$ cat config.mk
export PLATFORM = asap7
export DESIGN_NAME = uart_rx_flat
export DESIGN_NICKNAME = d
export VERILOG_FILES = /design/src/rtl/uart_rx_if.sv /design/src/rtl/uart_rx.sv /design/src/flat_wrapper.sv
export SDC_FILE = /design/constraint.sdc
export NUM_CORES = 1
export LEC_CHECK = 0
export BUFFER_PORTS_ARGS = -buffer_cell BUFx2_ASAP7_75t_R
export CAP_MARGIN = 40
export CORE_MARGIN = 0.5
export CORE_UTILIZATION = 30
export CORNER = BC
export CTS_CLUSTER_SIZE = 10
export DETAILED_ROUTE_END_ITERATION = 12
export PLACE_DENSITY_LB_ADDON = 0.25
export SYNTH_ARGS = -nofsm -noshare
export SYNTH_HDL_FRONTEND = slang
export SYNTH_SLANG_ARGS = --single-unit
export TNS_END_PERCENT = 50
$ cat constraint.sdc
# times in ps, capacitances in fF
create_clock -name clk -period 440 [get_ports clk]
set_clock_uncertainty 10 [all_clocks]
set_input_delay 44 -clock clk [delete_from_list [all_inputs] [get_ports clk]]
set_output_delay 44 -clock clk [all_outputs]
set_load 1 [all_outputs]
$ cat src/rtl/uart_rx_if.sv
// Byte-side and serial-side signals of the UART receiver, grouped for port hookup.
// slave = receiver view; master = the driver/consumer view.
interface uart_rx_if;
  logic       rx;
  logic       parity_en;
  logic [7:0] rx_data;
  logic       rx_valid;
  logic       parity_err;
  logic       frame_err;

  modport slave (
    input  rx,
    input  parity_en,
    output rx_data,
    output rx_valid,
    output parity_err,
    output frame_err
  );

  modport master (
    output rx,
    output parity_en,
    input  rx_data,
    input  rx_valid,
    input  parity_err,
    input  frame_err
  );
endinterface

$ cat src/rtl/uart_rx.sv
// UART receiver, 8N1 / 8E1: status pulses register at the stop-sample edge (t0+2+H+9/10 bit times).
// No back-pressure: rx_valid is a single-cycle pulse the consumer must take.
module uart_rx #(
  parameter int CLK_PER_BIT = 5208
) (
  input  logic clk,
  input  logic rst,
  uart_rx_if.slave bus
);

  localparam int CNT_W = $clog2(CLK_PER_BIT);
  localparam logic [CNT_W-1:0] HALF_M1 = CNT_W'(CLK_PER_BIT / 2 - 1);
  localparam logic [CNT_W-1:0] FULL_M1 = CNT_W'(CLK_PER_BIT - 1);

  typedef enum logic [2:0] {
    S_IDLE, S_START, S_DATA, S_PARITY, S_STOP, S_WAIT_IDLE
  } state_t;

  state_t           r_state, w_state_nxt;
  logic [CNT_W-1:0] r_cnt,   w_cnt_nxt;
  logic [2:0]       r_idx,   w_idx_nxt;
  logic [7:0]       r_shift, w_shift_nxt;
  logic             r_pen,   w_pen_nxt;
  logic             r_mis,   w_mis_nxt;
  logic [7:0]       r_data,  w_data_nxt;
  logic             r_valid, w_valid_nxt;
  logic             r_perr,  w_perr_nxt;
  logic             r_ferr,  w_ferr_nxt;
  logic             r_sync1, r_sync2;
  logic             w_rx_s;

  assign w_rx_s = r_sync2;

  always_ff @(posedge clk or posedge rst) begin
    if (rst) begin
      r_sync1 <= 1'b1;
      r_sync2 <= 1'b1;
      r_state <= S_IDLE;
      r_cnt   <= '0;
      r_idx   <= '0;
      r_shift <= '0;
      r_pen   <= 1'b0;
      r_mis   <= 1'b0;
      r_data  <= '0;
      r_valid <= 1'b0;
      r_perr  <= 1'b0;
      r_ferr  <= 1'b0;
    end else begin
      r_sync1 <= bus.rx;
      r_sync2 <= r_sync1;
      r_state <= w_state_nxt;
      r_cnt   <= w_cnt_nxt;
      r_idx   <= w_idx_nxt;
      r_shift <= w_shift_nxt;
      r_pen   <= w_pen_nxt;
      r_mis   <= w_mis_nxt;
      r_data  <= w_data_nxt;
      r_valid <= w_valid_nxt;
      r_perr  <= w_perr_nxt;
      r_ferr  <= w_ferr_nxt;
    end
  end

  always_comb begin
    w_state_nxt = r_state;
    w_cnt_nxt   = r_cnt;
    w_idx_nxt   = r_idx;
    w_shift_nxt = r_shift;
    w_pen_nxt   = r_pen;
    w_mis_nxt   = r_mis;
    w_data_nxt  = r_data;
    w_valid_nxt = 1'b0;
    w_perr_nxt  = 1'b0;
    w_ferr_nxt  = 1'b0;
    case (r_state)
      S_IDLE: begin
        w_cnt_nxt = '0;
        w_idx_nxt = '0;
        if (!w_rx_s) w_state_nxt = S_START;
      end
      S_START: begin
        if (r_cnt == HALF_M1) begin
          w_cnt_nxt = '0;
          // A high sample at mid start bit is a glitch, not a frame.
          if (!w_rx_s) begin
            w_pen_nxt   = bus.parity_en;
            w_mis_nxt   = 1'b0;
            w_state_nxt = S_DATA;
          end else begin
            w_state_nxt = S_IDLE;
          end
        end else begin
          w_cnt_nxt = r_cnt + CNT_W'(1);
        end
      end
      S_DATA: begin
        if (r_cnt == FULL_M1) begin
          w_cnt_nxt          = '0;
          w_shift_nxt[r_idx] = w_rx_s;
          w_idx_nxt          = r_idx + 3'd1;
          if (r_idx == 3'd7) w_state_nxt = r_pen ? S_PARITY : S_STOP;
        end else begin
          w_cnt_nxt = r_cnt + CNT_W'(1);
        end
      end
      S_PARITY: begin
        if (r_cnt == FULL_M1) begin
          w_cnt_nxt   = '0;
          w_mis_nxt   = w_rx_s ^ (^r_shift);
          w_state_nxt = S_STOP;
        end else begin
          w_cnt_nxt = r_cnt + CNT_W'(1);
        end
      end
      S_STOP: begin
        if (r_cnt == FULL_M1) begin
          w_cnt_nxt = '0;
          // Framing error wins over parity and leaves rx_data untouched.
          if (!w_rx_s) begin
            w_ferr_nxt  = 1'b1;
            w_state_nxt = S_WAIT_IDLE;
          end else begin
            w_data_nxt  = r_shift;
            w_perr_nxt  = r_mis;
            w_valid_nxt = !r_mis;
            w_state_nxt = S_IDLE;
          end
        end else begin
          w_cnt_nxt = r_cnt + CNT_W'(1);
        end
      end
      S_WAIT_IDLE: begin
        w_cnt_nxt = '0;
        if (w_rx_s) w_state_nxt = S_IDLE;
      end
      default: begin
        w_cnt_nxt   = '0;
        w_state_nxt = S_IDLE;
      end
    endcase
  end

  assign bus.rx_data    = r_data;
  assign bus.rx_valid   = r_valid;
  assign bus.parity_err = r_perr;
  assign bus.frame_err  = r_ferr;

endmodule

$ cat src/flat_wrapper.sv
// flat-port wrapper written by rule: the top's interface ports become plain ports
module uart_rx_flat 
#(
  parameter int CLK_PER_BIT = 5208
)
  (clk, rst, bus_rx, bus_parity_en, bus_rx_data, bus_rx_valid, bus_parity_err, bus_frame_err);
  uart_rx_if bus_i ();
  input  logic clk;
  input  logic rst;
  input wire logic [$bits(bus_i.rx)-1:0] bus_rx;
  input wire logic [$bits(bus_i.parity_en)-1:0] bus_parity_en;
  output wire logic [$bits(bus_i.rx_data)-1:0] bus_rx_data;
  output wire logic [$bits(bus_i.rx_valid)-1:0] bus_rx_valid;
  output wire logic [$bits(bus_i.parity_err)-1:0] bus_parity_err;
  output wire logic [$bits(bus_i.frame_err)-1:0] bus_frame_err;
  assign bus_i.rx = bus_rx;
  assign bus_i.parity_en = bus_parity_en;
  assign bus_rx_data = bus_i.rx_data;
  assign bus_rx_valid = bus_i.rx_valid;
  assign bus_parity_err = bus_i.parity_err;
  assign bus_frame_err = bus_i.frame_err;
  uart_rx #(.CLK_PER_BIT(CLK_PER_BIT)) u_core (.clk(clk), .rst(rst), .bus(bus_i));
endmodule
# [After elaboration in Yosys (flattened, before gate mapping)]
# Index checks and enable logic that the tools add are counted.
[totals] regBits=42 elab_cells=77 in_bits=4 output_inout_bits=11
[op_classes] n_reduce_logical=13 addsub=2 n_eq_ne=15 mux=31 n_lt_le_gt_ge=2 bitwise=2
[op_table] operator="$mux W3" n=10
[op_table] operator="$mux W13" n=2
[op_table] operator="$pmux W13 S2" n=1
[op_table] operator="$pmux W3 S6" n=1
[op_table] operator="$add A13 B1 Y13 const B" n=1
[op_table] operator="$eq A13 B12 Y1 const B" n=1
[op_table] operator="$eq A13 B13 Y1 const B" n=1
[op_table] operator="$mux W1" n=12
[op_table] operator="$ne A2 B1 Y1 const B" n=6
[op_table] operator="$eq A3 B3 Y1 const B" n=3
[op_table] operator="$reduce_and A3 Y1" n=3
[op_table] operator="$bwmux W8" n=1
[op_table] operator="$reduce_xor A8 Y1" n=1
[op_table] operator="$reduce_and A7 Y1" n=1
[op_table] operator="$eq A3 B2 Y1 const B" n=2
[op_table] operator="$pmux W3 S2" n=1
[op_table] operator="$lt A3 B4 Y1 const B" n=1
[op_table] operator="$reduce_and A2 Y1" n=2
[op_table] operator="$reduce_bool A2 Y1" n=2
[op_table] operator="$add A3 B1 Y3 const B" n=1
[op_table] operator="$demux W1 S3" n=1
[op_table] operator="$eq A3 B1 Y1 const B" n=1
[op_table] operator="$ge A3 B1 Y1 const B" n=1
[op_table] operator="$logic_not A3 Y1" n=1
[op_table] operator="8 further kinds" n=8

# [Depth between registers and ports, before layout]
# Gate-level depths: netlist (run 1).
[logic_depth] ltp_word=5 ltp_mapped=8 depth_no_buf=6

# [Worst setup path after synthesis (run 1)]
# Ideal clock, no wire load.
[synth_path] path_kind="reg2reg" from="register u_core.r_cnt[0]" to="register u_core.r_cnt[12]" setup_time_ps=14.8 slack_ps=199.5 period_less_slack_ps=240.5 t_arrival_ps=215.7 stages_incl_launch_ff=7 required_ps=415.2 n_path_buf=0 path_cell_list="DFFASRHQNx1 OR5x1 OR2x2 OR4x2 OR3x2 OAI21x1 AND3x2"
[synth_via] elab_chain_len=3 elab_cells_between_ends=6 classes_between="add/sub (1); eq/ne (2); mux (3)"
[synth_lines] element="start: declaration" line_no="uart_rx.sv:20" rtl="logic [CNT_W-1:0] r_cnt, w_cnt_nxt;"
[synth_lines] element="start signal: assignment" line_no="uart_rx.sv:52" rtl="r_cnt <= w_cnt_nxt;"
[synth_lines] element="$add A13 B1 Y13 (tied with other cells)"
[synth_lines] element="$mux W13 (on tied branches)"
[synth_lines] element="$pmux W13 S2 (*)" line_no="uart_rx.sv:75" rtl="case (r_state)"
[synth_lines] element="net u_core.w_cnt_nxt[12]" line_no="uart_rx.sv:20"
# Mark *: on every way through the listed nets, which the timed path passes. The rest lies on a longest branch.
# A chain may end at the register's enable or synchronous reset.

# [Worst setup path in the final report (run 1)]
# Same ends and word-level chain as after synthesis.

==> impl_results.md, run 1 <==
- Outcome: complete, no violations
- Avg Cell Area, Syn: 0.144 um2
- Die Y: 11.6 um
- DRT iter0 DRCs: 52
- M4 WL: 33 um
- IO buf count: 14
- Diode count: 0
- # placed instances: 361
- Initial core utilization: 30.4%
- Fin crit share: 57.7%
- WHS Endpoint: u_core.r_sync1
- Hold crit path type: in2reg
- Fmax: 3.94 GHz
- Final Hold Vio Count: 0
- Largest net degree at the start of global routing: 16
- Top-Level Pins: 15
- Hold_sp: bus_rx
- CP Class: reg2reg
- Detailed Route WL: 544 um
- Root buffer cell: BUFx2
- Multi-input logic area: 15.7 um2
- Die area: 135 um2
- DP Wirelength: 415 um
- # rows: 39
- Tot GR Track Use: 5.12%
- GR Layer Usage M4: 1.57%
- Pre-CTS setup slack: 193 ps
- Synth area leader: DFFASRHQNx1
- Part of the Yosys area used for sequential elements: 47.2%
- Grt M2 use: 12.5%
- Post-CTS Setup Bufs: 0
- Setup TNS: 0 ps
- First-pass GRT wire length: 923 um
- Worst flop-to-flop path endpoint: u_core.r_cnt[12]
- M3 WL: 271 um
- Hold path cells: 2
- CTS Sinks: 42
- Gpl congestion: 0.534
- Power per cell area: 4550 nW/um2
- Crit-path cells: OR5x1 -> OR2x2 -> OR4x2 -> OR3x2 -> OAI21x1 -> AND3x2
- Tmin final: 254 ps
- Worst path required time: 457 ps
- Vias per inst: 5.91
- Yosys warns: 1
- Filler cells: 548
- Syn Inst Count: 234
- Worst setup SP type: flop
- Number of synthesized register bits: 42
- GRT busiest layer: M2
- # nets final: 295
- CTS tree: done
- Largest delay share family, worst path: simple AND/OR/NAND/NOR gates
- Share of layout cells above drive strength 1: 26.7%
- R2R Setup Slk: 186 ps
- Worst-path clk slew: 28 ps
- Number of CTS-inserted buffers: 5
- Final setup vio count: 0
- Drt wl/cell: 1.47 um
- Area share of the largest cell type after synthesis: 47.2%
- Final Slew Violations: 0
- Register area: 15.9 um2
- Max clock buf depth: 2
- Worst R2R Start: u_core.r_cnt[0]
- Detail Route Antenna Nets: 0
- Number of buffer and inverter stages on the critical path: 0
- Die W: 11.6 um
- M2 wire length: 234 um
- CP arrival: 270 ps
- M3 Usage GRT: 10.3%
- DRC: 0
- Worst path max stage delay: 61 ps
- First-pass DRT Iterations: 3
- H-tree depth: 2
- Vias in the first global route: 2029
- Leakage: 19.0 nW
- RSZ-0062 raised after global routing: no
- Core ar.: 111 um2
- Critical path's slowest cell: DFFASRHQNx1
- Mapped Area: 33.7 um2
- Worst slew pin tran: 93.8 ps
- Worst setup EP type: flop
- Max-Cap Viols: 0
- Worst r2r path cells: 6
- Max transition margin: 70.7%
- Maximum vdd ir drop: 0.00200 V
- CTS Hold Bufs: 1
- Area delta synth->final: 16.7%
- Synth cell types: 31
- Routed via count: 2185
- Synth top area cells: DFFASRHQNx1 (47%), AOI21x1 (6.2%), AND2x2 (6.0%)
- Cell Count, Final, Fillers Out: 370
- Critical path peak fanout: 6
- Setup slack after layout: 186 ps
- Latest clock arrival within the worst-skew pair: 41 ps
- # resized after CTS: 0
- Gr ovfl total: 0
## per-layer routing
metal | vias up | share of wire [%]
M2 | 1236 | 43
M7 | - | 0
M3 | 85 | 50
M5 | 0 | 0.74
M6 | 0 | 0
M4 | 8 | 6.1
M1 | 856 | -
## power breakdown
group	leakage (nW)	total, W	internal, W	switching [W]
clock	0.571	0.0000845	0.0000358	0.0000487
combinational	14.0	0.0000104	0.00000278	0.00000762
sequential	4.34	0.0000840	0.0000832	0.000000737
total	19.0	0.000179	0.000122	0.0000571
## flip-flops by register name (all words and copies together), names as in the netlist
signal	flops
u_core.r_cnt	13
u_core.bus.rx_data	8
u_core.r_shift	8
u_core.r_idx	3
u_core.r_state	3
u_core.bus.frame_err	1
u_core.bus.parity_err	1
u_core.bus.rx_valid	1
u_core.r_mis	1
u_core.r_pen	1
u_core.r_sync1	1
u_core.r_sync2	1
## kinds of logic after synthesis
family / count (synthesis) / share of synthesized area (%)
xor+xnor: 14 / 6.70
other cells: 1 / 0.130
buf+inv: 42 / 6.14
flops: 42 / 47.2
compound gates: 43 / 14.3
simple gates: 92 / 25.5
## through the flow
stage / instance area [um2] / total power (W) / utilization [%] / hold slack (ps)
6_report: 39.4 / 0.000179 / 35.5 / 2.15
5_1_grt: 39.4 / 0.000185 / 35.5 / 1.21
4_1_cts: 39.4 / 0.000181 / 35.5 / 1.98
3_5_place_dp: 38.5 / 0.0000970 / 34.7 / 21.4
3_3_place_gp: 38.3 / 0.0000963 / 34.5 / 21.4
2_1_floorplan: 35.5 / 0.0000946 / - / 20.8
## synth_stat cells, drive strengths merged
cell type	n
BUF	8
OAI21	4
INV	34
AND3	14
AO21	7
OR4	8
OR2	4
XNOR2	10
OA211	1
OR3	12
AO32	2
DFFASRHQN	42
AND2	23
OA22	1
OA21	8
AND4	6
NOR2	7
XOR2	4
AOI21	18
AND5	6
TIEHI	1
AOI211	1
OR5	1
NAND2	10
OAI22	1
NOR3	1
## cells in the final DEF, fill, tap and decap left out, drive strengths merged, types with 10 or more instances in the layout
cell type and n:
NAND2 10, INV 35, BUF 24, DFFASRHQN 42
AOI21 18, AND2 23, XNOR2 10, OR3 12
TIEHI 42, AND3 14
## how the worst max path moves through the flow
| stage | start | endpoint | slack [ps] | cells past startpoint |
|---|---|---|---|---|
| finish | u_core.r_cnt[0] | u_core.r_cnt[12] | 186 | 6 |
| global route | u_core.r_cnt[0] | u_core.r_cnt[12] | 181 | 6 |
| floorplan | u_core.r_cnt[0] | u_core.r_cnt[12] | 199 | 6 |
| detailed placement | u_core.r_cnt[0] | u_core.r_cnt[12] | 193 | 6 |
| global placement | u_core.r_cnt[0] | u_core.r_cnt[12] | 195 | 6 |
| CTS | u_core.r_cnt[0] | u_core.r_cnt[12] | 186 | 6 |
## area by class of cell
type / instances / area share (%)
clock inverter: 1 / 0.259
sequential: 42 / 40.5
inverter: 34 / 3.78
multi-input combinational: 149 / 39.8
tie: 42 / 4.67
timing repair buffer: 17 / 3.52
tap: 78 / 5.78
clock buffer: 7 / 1.70
Note: power is estimated with default switching activity, not from simulation.
==> run 2, diff against run 1 <==
clock period = 239 ps   (was 440 ps; I/O delays follow)
==> impl_results.md, run 2 (same netlist as run 1, synthesis figures left out) <==
- Outcome: complete, no violations
- CP arrival: 252 ps (-19 ps)
- Tot GR Track Use: 5.68% (+0.55 points)
- Largest delay share family, worst path: simple AND/OR/NAND/NOR gates
- IO buf count: 14 (unchanged)
- Initial core utilization: 30.4% (unchanged)
- Die area: 135 um2 (unchanged)
- Leakage: 22.4 nW (+18%)
- H-tree depth: 2 (unchanged)
- Die W: 11.6 um (unchanged)
- Worst setup EP type: flop
- Top-Level Pins: 15 (unchanged)
- Pre-CTS setup slack: 10.3 ps (-182 ps)
- M3 WL: 303 um (+12%)
- Sequential power share: 43.5% (-3.5 points)
- Diode count: 0 (unchanged)
- Multi-input logic area: 15.7 um2 (unchanged)
- # nets final: 322 (+9.2%)
- Number of CTS-inserted buffers: 5 (unchanged)
- # placed instances: 384 (+6.4%)
- Switch Pwr: 0.000106 W (+86%)
- # resized after CTS: 0 (unchanged)
- Worst slew pin tran: 98.3 ps (+4.49 ps)
- CTS tree: done
- Max FFs per register: 13 (unchanged)
- First-pass GRT wire length: 999 um (+8.2%)
- Critical path peak fanout: 4 (-2)
- Commonest cells after routing, fill and taps aside: DFFASRHQNx1 (42), TIEHIx1 (42), INVx1 (34)
- Critical path's slowest cell: DFFASRHQNx1
- Cell Int Power: 0.000247 W (+100%)
- Number of buffer and inverter stages on the critical path: 0 (unchanged)
- Share of layout cells above drive strength 1: 32.9% (+6.2 points)
- Power per cell area: 8470 nW/um2 (+86%)
- Die Y: 11.6 um (unchanged)
- Clock Power Share: 50.3% (+3.1 points)
- Worst path required time: 256 ps (-200 ps)
- DP Wirelength: 451 um (+8.7%)
- Core ar.: 111 um2 (unchanged)
- DR top layer: M5
- Fmax: 4.27 GHz (+8.3%)
- Routed via count: 2277 (+4.2%)
- Sw Ratio: 30.0% (-1.9 points)
- Filler cells: 584 (+6.6%)
- DRT iter0 DRCs: 67 (+29%)
- Drt wl/cell: 1.47 um (+0.22%)
- First-pass DRT Iterations: 3 (unchanged)
- Final setup vio count: 0 (unchanged)
- DRC: 0 (unchanged)
- M4 WL: 24 um (-27%)
- Worst path max stage delay: 50 ps (-12 ps)
- Vias in the first global route: 2176 (+7.2%)
- RSZ-0062 raised after global routing: no
- # rows: 39 (unchanged)
- Largest net degree at the start of global routing: 17 (+1)
- M2 wire length: 248 um (+6.0%)
- Tmin final: 234 ps (-19.4 ps)
- Hold crit path type: in2async
- Area delta synth->final: 23.6%
- Latest clock arrival within the worst-skew pair: 41 ps (about the same)
- CP Class: reg2reg
- Combinational Power Share: 6.1% (+0.3 points)
- Setup TNS: 0 ps (unchanged)
- Gpl congestion: 0.529 (-0.92%)
- Final Hold Vio Count: 0 (unchanged)
- Detail Route Antenna Nets: 0 (unchanged)
- Fin crit share: 98.1% (+40 points)
- Maximum vdd ir drop: 0.00442 V (+120%)
- Worst-path clk slew: 31 ps (+2 ps)
- Max-Cap Viols: 0 (unchanged)
- Setup slack after layout: 4.65 ps (-182 ps)
- Register area: 15.9 um2 (unchanged)
- CTS Sinks: 42 (unchanged)
- Max transition margin: 69.3% (-1.4 points)
- Final Slew Violations: 0 (unchanged)
- Worst setup SP type: flop
- Vias per inst: 5.74 (-2.9%)
- Detailed Route WL: 585 um (+7.5%)
- Gr ovfl total: 0 (unchanged)
- Cell Count, Final, Fillers Out: 397 (+7.3%)
- Crit-path cells: OR5x1 -> OR2x2 -> OR4x2 -> OR3x2 -> OAI21x1 -> AND3x2
- Max clock buf depth: 2 (unchanged)
- Biggest register: u_core.r_cnt
- Root buffer cell: BUFx2
## run 2: changes by cell type in the layout (fill, tap and decap cells not counted)
cell,change
BUFx3,+24
BUFx2,+3
BUFx10,-1
BUFx12,+1
INVx3,+1
INVx5,-1
## run 2: power groups by stage
stage	logic [W]	registers [W]	clock network, W
2_1_floorplan	0.0000152	0.000159	0
3_3_place_gp	0.0000198	0.000159	0
3_5_place_dp	0.0000200	0.000159	0
4_1_cts	0.0000217	0.000154	0.000182
5_1_grt	0.0000234	0.000154	0.000189
6_report	0.0000216	0.000154	0.000178
## run 2: routing by layer
layer / up-vias / track usage [%]
M4: 12 / 1.36
M6: 0 / 0
M3: 58 / 11.5
M1: 909 / -
M2: 1298 / 13.7
M5: 0 / 1.31
M7: - / 0
## run 2: cell type report
cell class                      count  share of cell area, %
Multi-Input combinational cell    149                   37.6
Inverter                           34                   3.57
Timing Repair Buffer               44                   8.57
Tap cell                           78                   5.46
Clock buffer                        7                   1.99
Sequential cell                    42                   38.2
Clock inverter                      1                  0.175
Tie cell                           42                   4.41
## run 2: final timing paths
kind,startpoint,to,slack [ps],depth (start not counted)
max,u_core.r_cnt[2],u_core.r_cnt[12],5,6
min,rst,u_core.r_shift[3],2,3
max reg2reg,u_core.r_cnt[2],u_core.r_cnt[12],5,6
min reg2reg,u_core.r_sync1,u_core.r_sync2,22,1
max in group asynchronous,rst,u_core.bus.rx_valid,155,4
min in group clk,bus_parity_en,u_core.r_pen,5,5
## run 2: metrics by stage
step                      cell area, um2  power [W]  utilization, %  hold WS, ps
after floorplan                     35.5   0.000174               -         3.93
after global placement              40.4   0.000179            36.4         15.3
after detailed placement            40.4   0.000179            36.4         15.3
after CTS                           41.7   0.000357            37.6         2.71
after global routing                41.7   0.000366            37.6         2.86
final                               41.7   0.000353            37.6         1.89
## run 2: repair_timing
item | CTS | global route
setup buffers | 0 | 0
hold buffers | 5 | 0
endpoints found under the hold margin | 13 | 0
## run 2: worst register-to-register path, stage by stage (launching register included)
cell	delay, ps
DFFASRHQNx1	50
OR5x1	42
OR2x2	22
OR4x2	34
OR3x2	32
OAI21x1	11
AND3x2	21
==> run 3, diff against run 2 <==
SLEW_MARGIN = 10   (was default)
clock period = 235 ps   (was 239 ps; I/O delays follow)
==> impl_results.md, run 3 (same netlist as run 1, synthesis figures left out) <==
- Outcome: complete, no violations
- Tot GR Track Use: 5.67% (-0.0084 points)
- First-pass DRT Iterations: 3 (unchanged)
- Worst slew pin tran: 106 ps (+7.34 ps)
- Initial core utilization: 30.4% (unchanged)
- Final setup vio count: 0 (unchanged)
- Clock Power Share: 48.3% (-2.0 points)
- DRC: 0 (unchanged)
- Share of layout cells above drive strength 1: 33.9% (+0.94 points)
- Worst setup EP type: flop
- Max FFs per register: 13 (unchanged)
- Worst path required time: 253 ps (-3 ps)
- IO buf count: 14 (unchanged)
- # nets final: 322 (unchanged)
- CP Class: reg2reg
- Max transition margin: 67.0% (-2.3 points)
- Critical path peak fanout: 4 (unchanged)
- Combinational Power Share: 6.2% (about the same)
- Fin crit share: 98.4% (+0.37 points)
- Worst setup SP type: flop
- Core ar.: 111 um2 (unchanged)
- Multi-input logic area: 15.8 um2 (+0.56%)
- Setup TNS: 0 ps (unchanged)
- Max clock buf depth: 2 (unchanged)
- Tmin final: 231 ps (-3.06 ps)
- H-tree depth: 2 (unchanged)
- Vias in the first global route: 2182 (+0.28%)
- Util after Layout: 37.6% (about the same)
- Detailed Route WL: 586 um (+0.17%)
- Maximum vdd ir drop: 0.00261 V (-41%)
- Drt wl/cell: 1.48 um (+0.17%)
- Area delta synth->final: 23.5% (about the same)
- Leakage: 22.5 nW (+0.54%)
- First-pass GRT wire length: 996 um (-0.30%)
- DP Wirelength: 429 um (-4.7%)
- Routed via count: 2263 (-0.61%)
- Filler cells: 565 (-3.3%)
- Sequential power share: 45.5% (+2.0 points)
- Sw Ratio: 34.0% (+4.0 points)
- Register area: 15.9 um2 (unchanged)
- Die area: 135 um2 (unchanged)
- Final Hold Vio Count: 0 (unchanged)
- Biggest register: u_core.r_cnt
- # rows: 39 (unchanged)
- DRT iter0 DRCs: 30 (-55%)
- Gr ovfl total: 0 (unchanged)
- Max-Cap Viols: 0 (unchanged)
- CTS Sinks: 42 (unchanged)
- Vias per inst: 5.70 (-0.61%)
- Top-Level Pins: 15 (unchanged)
- Hold crit path type: in2reg
- Detail Route Antenna Nets: 0 (unchanged)
- Largest net degree at the start of global routing: 43 (+26)
- Number of CTS-inserted buffers: 5 (unchanged)
- Cell Int Power: 0.000227 W (-8.2%)
- Die Y: 11.6 um (unchanged)
- Power per cell area: 8250 nW/um2 (-2.6%)
- Worst-path clk slew: 31 ps (about the same)
- Root buffer cell: BUFx2
- Cell Count, Final, Fillers Out: 397 (unchanged)
- RSZ-0062 raised after global routing: yes
- CP arrival: 250 ps (-2 ps)
- Fmax: 4.32 GHz (+1.3%)
- Die W: 11.6 um (unchanged)
- Switch Pwr: 0.000117 W (+10%)
- Gpl congestion: 0.528 (-0.26%)
- Commonest cells after routing, fill and taps aside: DFFASRHQNx1 (42), TIEHIx1 (42), INVx1 (34)
- CTS tree: done
- # placed instances: 383 (-0.26%)
- Latest clock arrival within the worst-skew pair: 44 ps (+3 ps)
- Diode count: 0 (unchanged)
- Final Slew Violations: 0 (unchanged)
[run 3: cell type report]
type / count / area share, %
clock buffers: 6 / 1.44
clock inverters: 2 / 0.455
inverters: 34 / 3.57
multi-input cells: 149 / 37.9
flip-flops and latches: 42 / 38.2
well taps: 78 / 5.46
tie cells: 42 / 4.41
repair buffers: 44 / 8.58
[run 3: worst paths after layout]
kind	cells after the start	from	endpoint	slack, ps
hold / removal	5	bus_parity_en	u_core.r_pen	3
max in group asynchronous	4	rst	u_core.r_sync2	159
setup reg to reg	6	u_core.r_cnt[2]	u_core.r_cnt[12]	4
setup / recovery	6	u_core.r_cnt[2]	u_core.r_cnt[12]	4
hold reg to reg	1	u_core.r_sync1	u_core.r_sync2	21
min in group asynchronous	4	rst	u_core.r_cnt[11]	7
[run 3: metal layers]
metal	vias up	routed length, um	track usage, %
M3	66	313	12.0
M1	910	-	-
M4	13	27	1.45
M5	0	7	1.19
M6	0	0	0
M7	-	0	0
M2	1274	237	13.1
[run 3: repair_timing]
item | 4_1_cts | 5_1_grt
setup endpoints to repair | 0 | 13
setup buffers | 0 | 1
resized for setup | 0 | 3
endpoints found under the hold margin | 9 | 0
hold buffers | 5 | 0
[run 3: metrics by stage]
| step | total power, W | hold WS [ps] | cell area (um2) | setup WS (ps) |
|---|---|---|---|---|
| 2_1_floorplan | 0.000177 | 3.53 | 35.5 | 0.00619 |
| 3_3_place_gp | 0.000181 | 14.8 | 40.3 | 6.40 |
| 3_5_place_dp | 0.000181 | 14.9 | 40.3 | 5.67 |
| 4_1_cts | 0.000345 | 2.52 | 41.5 | 0.240 |
| 5_1_grt | 0.000353 | 3.04 | 41.6 | -0.760 |
| 6_report | 0.000343 | 3.03 | 41.6 | 3.71 |
[run 3: worst max-delay path, stage by stage (launching register included)]
cell,delay [ps]
DFFASRHQNx1,56
OR5x1,35
OR2x2,20
OR4x2,33
OR3x2,32
OAI21x1,10
AND3x2,20
[run 3: power groups by stage]
| stage | registers (W) | logic (W) | clock network, W |
|---|---|---|---|
| final | 0.000156 | 0.0000214 | 0.000166 |
| after global routing | 0.000156 | 0.0000232 | 0.000174 |
| after CTS | 0.000156 | 0.0000215 | 0.000167 |
| after detailed placement | 0.000162 | 0.0000197 | 0 |
| after global placement | 0.000162 | 0.0000198 | 0 |
| after floorplan | 0.000162 | 0.0000154 | 0 |
